File: config.mk
export PLATFORM = asap7
export DESIGN_NAME = mem_access_ctrl
export DESIGN_NICKNAME = d
export VERILOG_FILES = /design/src/rtl/mem_access_ctrl.sv
export SDC_FILE = /design/constraint.sdc
export NUM_CORES = 1
export LEC_CHECK = 0
export ABC_CLOCK_PERIOD_IN_PS = 326
export BUFFER_PORTS_ARGS = -buffer_cell BUFx2_ASAP7_75t_R
export CORE_MARGIN = 1
export CORE_UTILIZATION = 33
export CORNER = TC
export CTS_CLUSTER_SIZE = 24
export DETAILED_ROUTE_END_ITERATION = 8
export PLACE_DENSITY = 0.58
export SLEW_MARGIN = 10
export SYNTH_ARGS = -nofsm -noshare
export SYNTH_HDL_FRONTEND = slang
export SYNTH_SLANG_ARGS = --single-unit
File: constraint.sdc
# times in ps, capacitances in fF
create_clock -name clk -period 326 [get_ports clk]
set_clock_uncertainty 10 [all_clocks]
set_input_delay 32.6 -clock clk [delete_from_list [all_inputs] [get_ports clk]]
set_output_delay 32.6 -clock clk [all_outputs]
set_load 0.5 [all_outputs]
File: src/rtl/mem_access_ctrl.sv
// Data-memory access sequencer between the MEM stage muxes and the dcache port.
// Handles word/byte loads and stores plus the two-access LDI/STI pointer sequence.
module mem_access_ctrl #(
  parameter int WIDTH   = 16,
  parameter int TIMEOUT = 255
) (
  input  logic             clk,
  input  logic             reset,
  input  logic             req_valid,
  input  logic             req_read,
  input  logic             req_write,
  input  logic             req_indirect,
  input  logic             req_byte,
  input  logic [WIDTH-1:0] req_addr,
  input  logic [WIDTH-1:0] req_wdata,
  output logic             stall,
  output logic [WIDTH-1:0] rdata,
  output logic             rdata_valid,
  output logic             dmem_read,
  output logic             dmem_write,
  output logic [WIDTH-1:0] dmem_addr,
  output logic [WIDTH-1:0] dmem_wdata,
  output logic [1:0]       dmem_byte_enable,
  input  logic             dmem_resp,
  input  logic [WIDTH-1:0] dmem_rdata,
  output logic             timeout_err
);

  typedef enum logic [1:0] {IDLE, PTR, ACCESS, DONE} state_e;

  localparam logic [7:0] TO_LIM = 8'(TIMEOUT);

  state_e           state_q, state_d;
  logic [WIDTH-1:0] addr_q, addr_d;
  logic [WIDTH-1:0] wdata_q, wdata_d;
  logic [WIDTH-1:0] ptr_q, ptr_d;
  logic [WIDTH-1:0] rdata_q, rdata_d;
  logic             byte_q, byte_d;
  logic             wr_q, wr_d;
  logic             ind_q, ind_d;
  logic [7:0]       cnt_q, cnt_d;
  logic             err_q, err_d;

  logic             req_go;
  logic             to_hit;
  logic [WIDTH-1:0] eaddr;
  logic [7:0]       ld_byte;
  logic [WIDTH-1:0] ld_data;

  assign req_go  = req_valid & (req_read | req_write);
  assign to_hit  = (cnt_q == TO_LIM);
  assign eaddr   = (ind_q && state_q != PTR) ? ptr_q : addr_q;
  assign ld_byte = eaddr[0] ? dmem_rdata[15:8] : dmem_rdata[7:0];
  assign ld_data = byte_q ? {{(WIDTH-8){ld_byte[7]}}, ld_byte}
                          : dmem_rdata;

  always_ff @(posedge clk or posedge reset) begin
    if (reset) state_q <= IDLE;
    else       state_q <= state_d;
  end

  always_ff @(posedge clk or posedge reset) begin
    if (reset) begin
      addr_q  <= '0;
      wdata_q <= '0;
      ptr_q   <= '0;
      rdata_q <= '0;
      byte_q  <= 1'b0;
      wr_q    <= 1'b0;
      ind_q   <= 1'b0;
      cnt_q   <= '0;
      err_q   <= 1'b0;
    end else begin
      addr_q  <= addr_d;
      wdata_q <= wdata_d;
      ptr_q   <= ptr_d;
      rdata_q <= rdata_d;
      byte_q  <= byte_d;
      wr_q    <= wr_d;
      ind_q   <= ind_d;
      cnt_q   <= cnt_d;
      err_q   <= err_d;
    end
  end

  always_comb begin
    state_d = state_q;
    addr_d  = addr_q;
    wdata_d = wdata_q;
    ptr_d   = ptr_q;
    rdata_d = rdata_q;
    byte_d  = byte_q;
    wr_d    = wr_q;
    ind_d   = ind_q;
    cnt_d   = cnt_q;
    err_d   = err_q;
    unique case (state_q)
      IDLE: begin
        if (req_go) begin
          addr_d  = req_addr;
          wdata_d = req_wdata;
          byte_d  = req_byte;
          wr_d    = req_write;
          ind_d   = req_indirect;
          cnt_d   = '0;
          state_d = req_indirect ? PTR : ACCESS;
        end
      end
      PTR: begin
        // Abort takes priority: strobes are already dropped this cycle.
        if (to_hit) begin
          err_d   = 1'b1;
          rdata_d = '0;
          state_d = DONE;
        end else if (dmem_resp) begin
          ptr_d   = dmem_rdata;
          cnt_d   = '0;
          state_d = ACCESS;
        end else begin
          cnt_d = cnt_q + 8'd1;
        end
      end
      ACCESS: begin
        if (to_hit) begin
          err_d   = 1'b1;
          rdata_d = '0;
          state_d = DONE;
        end else if (dmem_resp) begin
          rdata_d = wr_q ? '0 : ld_data;
          state_d = DONE;
        end else begin
          cnt_d = cnt_q + 8'd1;
        end
      end
      DONE: state_d = IDLE;
      default: state_d = IDLE;
    endcase
  end

  always_comb begin
    dmem_read        = 1'b0;
    dmem_write       = 1'b0;
    dmem_byte_enable = 2'b00;
    dmem_wdata       = '0;
    unique case (state_q)
      PTR: begin
        dmem_read        = ~to_hit;
        dmem_byte_enable = to_hit ? 2'b00 : 2'b11;
      end
      ACCESS: begin
        dmem_read  = ~to_hit & ~wr_q;
        dmem_write = ~to_hit & wr_q;
        if (!to_hit)
          dmem_byte_enable = byte_q ? (eaddr[0] ? 2'b10 : 2'b01)
                                    : 2'b11;
        if (dmem_write)
          dmem_wdata = byte_q ? {wdata_q[7:0], wdata_q[7:0]}
                              : wdata_q;
      end
      default: ;
    endcase
  end

  assign dmem_addr   = {eaddr[WIDTH-1:1], 1'b0};
  assign stall       = req_go & (state_q != DONE);
  assign rdata_valid = (state_q == DONE);
  assign rdata       = rdata_q;
  assign timeout_err = err_q;

endmodule
==> run metrics, run 1 <==
Max Clk Rate 2710 MHz; P&R area growth vs syn 46.1%; sequential area share after synthesis 48.6%; Clock Pin Slew Worst Setup and Hold Paths 24 ps; number of library cell types mapped by synthesis 34; core area 179 µm²; root buffer selected by CTS BUFx4; Place WS -8.56 ps; crit start category flop; Crit Path Class flop to output port; die height 15.6 µm; Yosys top cell area share 48.6%; Critical Path RT 283 ps; clock sink count 78; top post-synthesis cells by area DFFASRHQNx1, OA21x2, NAND2x1; Mapped Area 60.8 µm²; share of post-route cells with drive strength above 1 54.0%; CP peak stage delay 67 ps; via/cell ratio 5.98; die area 242 µm²; Routed WL 1480 µm; Tmin final 369 ps; Initial Utilization 34.0%; io pins 111; PnR worst setup slack -42.9 ps; Final Cycle Share 113%; CP Max Fanout 8; post-synth top area cell DFFASRHQNx1; # DRC 0; vias 5036; n_diodes 0; vias in the first global route 4856; total grt overflow 0; slowest CP cell DFFASRHQNx1; Setup crit end kind output port; crit-path leading delay family simple AND/OR/NAND/NOR gates; total power 0.00168 W; top_reg_cell synth DFFASRHQNx1; Pleak 70.9 nW; CTS Buffer Depth 2; largest net degree at the start of global routing 65; gpl congestion 0.566; asr flop ratio synth 100%; Mean Syn Cell Area 0.144 µm²; Placed Cells 698; final hold violations 0; VDD IR max 4.31 mV; Post-synth top cells DFFASRHQNx1, NAND2x1, OA21x2; first-pass GRT wire length 2350 µm; # setup viols final 20; most common cell in the synthesized netlist DFFASRHQNx1; All-Layer GR Usage 7.50%; row cnt 49; status complete, but fails checks; fin nets 795; setup TNS -616 ps; final cell count without fillers 842; CP Cell Sequence OR4x2 > OR2x2 > NAND2x2 > NOR2x2 > OA211x2 > BUFx3; Min-Delay Path Class input pin to asynchronous set/reset pin; CTS tree done; worst slew pin tran 189 ps; Yosys reg bits 78; Clk Latency, worst-skew pair 64 ps; Routed Antenna Nets 0; CP Buf/Inv Count 1; Iteration-0 DRC Markers 93; H-tree Lvls 3; Mapped Cells 423; critical path arrival 326 ps; TritonCTS buffer count 9; drt wl/cell 1.76 µm; Ys Warns 1; DPL Wire Length 1030 µm; Power Density 18900 nW/µm²; violated checks negative setup slack; max_slew headroom 40.8%; total of max-cap violations 0; unrepaired setup endpoints after global routing true; First-pass DRT Iterations 4; Die W 15.6 µm; IO Port Bufs 109; Max Slew Vio Count 0
-- worst paths after layout --
kind                                   startpoint                endpoint  slack, ps  cells after the start
max                          cnt_q[3]$_DFFE_PP0P_          dmem_wdata[13]        -43                      6
min                                         reset   rdata[15]$_DFFE_PP0P_          8                      5
max reg2reg                state_q[1]$_DFFE_PP0P_  addr_q[11]$_DFFE_PP0P_          8                      7
min reg2reg                  rdata[9]$_DFFE_PP0P_    rdata[9]$_DFFE_PP0P_         47                      1
max in group asynchronous                   reset   rdata[11]$_DFFE_PP0P_        198                      6
min in group clk                      req_addr[4]   addr_q[4]$_DFFE_PP0P_         11                      4
-- sequential cells by signal, summed over array words and instances, names as in the netlist --
signal	cells
addr_q	16
ptr_q	16
rdata	16
wdata_q	16
cnt_q	8
state_q	2
byte_q	1
ind_q	1
timeout_err	1
wr_q	1
-- per-stage QoR --
| step | area (µm²) | util [%] | hold slack (ps) |
|---|---|---|---|
| CTS | 86.6 | 48.5 | 0.184 |
| detailed placement | 74.5 | 41.7 | 39.8 |
| finish | 88.8 | 49.7 | 7.93 |
| floorplan | 64.2 | - | 33.3 |
| global placement | 74.5 | 41.7 | 39.3 |
| global route | 88.8 | 49.7 | 4.46 |
-- worst reg2reg max path: stages, from the launching register on --
cell         delay, ps
DFFASRHQNx1         69
BUFx6f              23
BUFx3               25
NAND2x1             16
OR2x2               30
BUFx10              30
NAND2x1             72
OA21x2              27
-- report_power, final --
| part | leakage [nW] | internal, W | switching [W] |
|---|---|---|---|
| sequential | 13.7 | 0.000433 | 0.0000986 |
| combinational | 54.9 | 0.000545 | 0.000406 |
| clock | 2.31 | 0.0000914 | 0.000103 |
-- metal layers --
metal  wire length [µm]  track usage [%]
M3                  717             14.7
M6                    0                0
M7                    0                0
M4                  108             1.81
M2                  589             17.2
M5                   64             2.94
-- cells by family (layout without fill, tap and decap cells) --
logic type,after synthesis,after routing,synth area share [%]
buf+inv,75,317,7.15
flops,78,78,48.6
compound gates,144,145,25.8
simple gates,123,124,18.0
other cells,2,79,0.144
xor+xnor,1,1,0.264
-- cell usage in the layout, fill, tap and decap left out, types with 2 or more instances in the layout --
cell and n:
NOR2x1 4, AO22x2 9, AND2x4 23, OAI21x1 3
OAI22x1 7, INVx2 4, NOR2x2 2, AO21x1 32
AO221x1 2, NAND2x1 61, BUFx2 183, BUFx10 2
OR2x2 5, OA21x2 57, BUFx3 54, BUFx4 9
AOI21x1 16, BUFx8 2, INVx1 45, BUFx6f 15
AND2x2 13, OA211x2 14, TIEHIx1 78, OR3x1 3
DFFASRHQNx1 78, AND3x1 6
-- cell type report --
type | instances | area, µm²
clock buffers | 13 | 1.55
fillers | 959 | 89.8
flip-flops and latches | 78 | 29.6
inverters | 49 | 2.20
multi-input cells | 270 | 28.5
repair buffers | 252 | 20.4
clock inverters | 3 | 0.306
tie cells | 79 | 3.46
well taps | 98 | 2.86
-- timing repair --
item                       4_1_cts  5_1_grt
hold buffers                   105        2
hold endpoints to repair        81        2
gates resized for setup         35       43
setup buffers                   15        3
cloned                           1        2
setup endpoints to repair       35       35
pin swaps                       11        9
(Power assumes the default switching activity.)
==> run 2, diff against run 1 <==
==> constraint.sdc (replaced) <==
# times in ps, capacitances in fF
create_clock -name clk -period 326 [get_ports clk]
set_clock_uncertainty 10 [all_clocks]
set_input_delay 48.9 -clock clk [delete_from_list [all_inputs] [get_ports clk]]
set_output_delay 48.9 -clock clk [all_outputs]
set_load 0.5 [all_outputs]
==> run metrics, run 2 (synthesized netlist as in run 1, its figures left out) <==
status complete, but fails checks; violated checks negative setup slack; GR Util M4 2.07%; final design utilization 47.5%; critical path arrival 325 ps; CP startpoint cnt_q[1]$_DFFE_PP0P_; clock sink count 78; Critical Path RT 267 ps; Reg-to-Reg End ptr_q[1]$_DFFE_PP0P_; Tmin final 384 ps; Max Clk Rate 2600 MHz; vias 4792; Crit Path Class flop to output port; total grt overflow 0; Max Slew Vio Count 0; First-pass DRT Iterations 4; H-tree Lvls 3; DR WL M4 105 µm; crit start category flop; Routed WL 1460 µm; root buffer selected by CTS BUFx4; final hold violations 0; Final Cycle Share 118%; # setup viols final 35; n_diodes 0; worst slew pin tran 132 ps; commonest non-fill, non-tap cells in the layout BUFx2, DFFASRHQNx1, TIEHIx1, NAND2x1, BUFx3; P&R area growth vs syn 39.6%; VDD IR max 4.41 mV; M2 Routed Length 574 µm; Clk pwr share 12.2%; Min-Delay Path Class input pin to flop; Routed Antenna Nets 0; Sw Share 35.8%; Clock Pin Slew Worst Setup and Hold Paths 25 ps; share of post-route cells with drive strength above 1 50.4%; DPL Wire Length 1070 µm; Initial Utilization 34.0%; switching pwr 0.000596 W; row cnt 49; M3 wire length 707 µm; combinational cell fraction of total power 56.0%; CTS tree done; grt M3 use 14.9%; Place WS -23.9 ps; via/cell ratio 6.07; Setup crit end kind output port; Clk Latency, worst-skew pair 64 ps; io pins 111; # DRC 0; CP Capture Point dmem_wdata[8]; grt peak-use layer M2; Pleak 67.2 nW; total of max-cap violations 0; Reg2Reg Setup Slack 12 ps; first-pass GRT wire length 2340 µm; die height 15.6 µm; Power Density 19600 nW/µm²; reg-to-reg startpoint cnt_q[1]$_DFFE_PP0P_; drt wl/cell 1.84 µm; worst hold margin 11.5 ps; fin nets 743; part of the power in registers 31.9%; largest net degree at the start of global routing 71; IO Port Bufs 109; Iteration-0 DRC Markers 114; PnR worst setup slack -58.3 ps; CTS Buffer Depth 2; M2 Usage GRT 16.8%; vias in the first global route 4715; Die W 15.6 µm; max_slew headroom 58.6%; most common cell after layout, fill and taps aside BUFx2; gpl congestion 0.562; CP Max Fanout 8; Internal 0.00107 W; core area 179 µm²; die area 242 µm²; TritonCTS buffer count 9; All-Layer GR Usage 7.56%; Worst R2R Path Depth 7; unrepaired setup endpoints after global routing true
==> run 2: worst min-delay path by stage <==
| stage | cells after the start | slack (ps) | from | endpoint |
|---|---|---|---|---|
| 6_report | 3 | 11 | req_addr[13] | addr_q[13]$_DFFE_PP0P_ |
| 5_1_grt | 3 | 6 | req_wdata[1] | wdata_q[1]$_DFFE_PP0P_ |
| 3_3_place_gp | 1 | 48 | rdata[8]$_DFFE_PP0P_ | rdata[8]$_DFFE_PP0P_ |
| 3_5_place_dp | 1 | 48 | rdata[11]$_DFFE_PP0P_ | rdata[11]$_DFFE_PP0P_ |
| 4_1_cts | 2 | 0.2 | dmem_rdata[15] | ptr_q[15]$_DFFE_PP0P_ |
| 2_1_floorplan | 1 | 45 | rdata[8]$_DFFE_PP0P_ | rdata[8]$_DFFE_PP0P_ |
==> run 2: critical path, cell delays in order, from the launching register on <==
cell         delay, ps
DFFASRHQNx1         63
OR4x2               49
OR2x2               29
NAND2x2             24
NOR2x2              27
OA211x2             49
BUFx3               18
==> run 2: timing repair <==
item | CTS | global route
gates cloned | 2 | 0
gates resized for setup | 66 | 6
hold endpoints to repair | 73 | 1
setup buffers | 17 | 3
pin swaps | 11 | 12
setup endpoints to repair | 35 | 35
hold buffers | 51 | 1
==> run 2: cell type report <==
cell class | count | area, µm²
clock buffer | 15 | 1.85
clock inverter | 1 | 0.0875
fill | 933 | 93.7
inverter | 49 | 2.20
multi-input combinational | 269 | 28.2
sequential | 78 | 29.6
tap | 98 | 2.86
tie | 79 | 3.46
timing repair buffer | 201 | 16.6
==> run 2: power groups by stage <==
stage                     clock, W  combinational (W)  sequential [W]
after floorplan                  0           0.000615        0.000522
after global placement           0           0.000774        0.000533
after detailed placement         0           0.000782        0.000534
after CTS                 0.000206           0.000922        0.000533
after global routing      0.000215           0.000982        0.000539
final                     0.000203           0.000933        0.000531
==> run 2: through the flow <==
stage | std cells | TNS [ps] | total power [W] | instance area (µm²)
after floorplan | 500 | 0 | 0.00114 | 64.2
after global placement | 700 | -150 | 0.00131 | 74.6
after detailed placement | 700 | -188 | 0.00132 | 74.6
after CTS | 786 | -1147 | 0.00166 | 84.3
after global routing | 790 | -1500 | 0.00174 | 84.9
final | 790 | -1060 | 0.00167 | 84.9
==> run 2: layer usage <==
metal,share of wire [%],up-vias
M7,0,-
M5,4.7,0
M1,-,1847
M3,49,233
M2,39,2651
M4,7.2,61
M6,0,0
==> run 3, diff against run 2 <==
Settings changed: CORE_UTILIZATION 33 to 55, PLACE_DENSITY 0.58 to 0.85.
==> run metrics, run 3 (synthesized netlist as in run 1, its figures left out) <==
IO Port Bufs 109; Routed Antenna Nets 0; reg-to-reg startpoint cnt_q[1]$_DFFE_PP0P_; CP Capture Point dmem_wdata[9]; worst slew pin tran 138 ps; Min-Delay Path Class input pin to asynchronous set/reset pin; CP startpoint cnt_q[4]$_DFFE_PP0P_; DPL Wire Length 954 µm; gpl congestion 0.543; P&R area growth vs syn 35.8%; vias 4897; io pins 111; Worst R2R Path Depth 7; M3 wire length 716 µm; Crit Path Class flop to output port; Crit path depth 6; All-Layer GR Usage 11.0%; vias in the first global route 4726; # DRC 0; Routed WL 1400 µm; CTS tree done; CTS Buffer Depth 2; crit-path leading delay family simple AND/OR/NAND/NOR gates; TritonCTS buffer count 9; Tmin final 392 ps; DR WL M4 172 µm; Critical Path RT 267 ps; PnR worst setup slack -66.0 ps; VDD IR max 8.33 mV; critical path arrival 333 ps; Reg-to-Reg End ptr_q[12]$_DFFE_PP0P_; Initial Utilization 56.6%; share of post-route cells with drive strength above 1 50.1%; total of max-cap violations 0; violated checks negative setup slack; core area 107 µm²; status complete, but fails checks; n_diodes 0; Iteration-0 DRC Markers 122; Die W 12.5 µm; most common cell after layout, fill and taps aside BUFx2; root buffer selected by CTS BUFx2; row cnt 38; Pleak 64.1 nW; M2 Routed Length 446 µm; final hold violations 0; slowest CP cell DFFASRHQNx1; Final Instance Area 82.5 µm²; setup TNS -1403 ps; crit start category flop; Max Clk Rate 2550 MHz; first-pass GRT wire length 2200 µm; die area 157 µm²; FILL cells 503; drt wl/cell 1.84 µm; largest net degree at the start of global routing 71; Clock Pin Slew Worst Setup and Hold Paths 37 ps; First-pass DRT Iterations 3; Power Density 19100 nW/µm²; die height 12.5 µm; CP peak stage delay 70 ps; CP Cell Sequence OR4x1 > OR2x2 > NAND2x2 > NOR2x2 > OA211x2 > BUFx3; commonest non-fill, non-tap cells in the layout BUFx2, DFFASRHQNx1, TIEHIx1, BUFx3, NAND2x1; Setup crit end kind output port; unrepaired setup endpoints after global routing true; H-tree Lvls 3; clock sink count 78; via/cell ratio 6.42; placed inst area 74.0 µm²; Max Slew Vio Count 0; Reg2Reg Setup Slack 11 ps; # setup viols final 35; max_slew headroom 56.8%; total grt overflow 0; Clk Latency, worst-skew pair 65 ps; fin nets 739; worst hold margin 4.89 ps; Final Cycle Share 120%; CP Buf/Inv Count 1; CP Max Fanout 5
## run 3: cell types whose count changed in the layout (fill, tap and decap cells not counted), sizes merged
cell,delta
INV,-1
BUF,-5
NOR2,+1
## run 3: timing repair
| item | CTS | global route |
|---|---|---|
| endpoints found under the hold margin | 72 | 0 |
| resized for setup | 62 | 1 |
| hold buffers | 52 | 0 |
| setup endpoints to repair | 35 | 35 |
| gates cloned | 3 | 0 |
| pin swaps | 12 | 12 |
| setup buffers | 11 | 5 |
## run 3: power by group
part / leakage, nW / internal [W] / switching, W
Combinational: 48.9 / 0.000499 / 0.000392
Clock: 1.50 / 0.0000651 / 0.0000903
Sequential: 13.7 / 0.000432 / 0.000101
## run 3: worst reg2reg max path: stages, from the launching register on
cell	delay (ps)
DFFASRHQNx1	67
OR4x2	51
BUFx6f	22
OA211x2	38
BUFx3	23
NAND2x1	12
BUFx6f	35
OA21x2	40
## run 3: routing by layer
layer	track usage, %	share of wire [%]
M7	0	0
M6	0	0
M5	4.36	4.8
M4	3.49	12
M3	23.3	51
M2	23.1	32
## run 3: layout make-up
cell class                 count  area (µm²)  share of cell area (%)
clock buffer                  15        1.36                    1.64
inverter                      49        2.20                    2.67
multi-input combinational    270        28.0                    34.0
sequential                    78        29.6                    35.8
tap                           76        2.22                    2.69
tie                           79        3.46                    4.19
timing repair buffer         196        15.7                    19.0
## run 3: per-stage QoR
stage | worst slack (ps) | cells | utilization, % | total power, W
finish | -66.0 | 763 | 76.8 | 0.00158
global route | -80.0 | 763 | 76.8 | 0.00163
CTS | -61.6 | 759 | 76.5 | 0.00157
detailed placement | -20.0 | 678 | 68.8 | 0.00131
global placement | -14.5 | 678 | 68.8 | 0.00129
floorplan | 2.78 | 500 | - | 0.00114
## run 3: worst min-delay path by stage
stage,startpoint,end,cells past startpoint
floorplan,rdata[8]$_DFFE_PP0P_,rdata[8]$_DFFE_PP0P_,1
global placement,rdata[9]$_DFFE_PP0P_,rdata[9]$_DFFE_PP0P_,1
detailed placement,rdata[13]$_DFFE_PP0P_,rdata[13]$_DFFE_PP0P_,1
CTS,reset,wdata_q[4]$_DFFE_PP0P_,3
global route,req_wdata[15],wdata_q[15]$_DFFE_PP0P_,3
finish,reset,wdata_q[4]$_DFFE_PP0P_,3
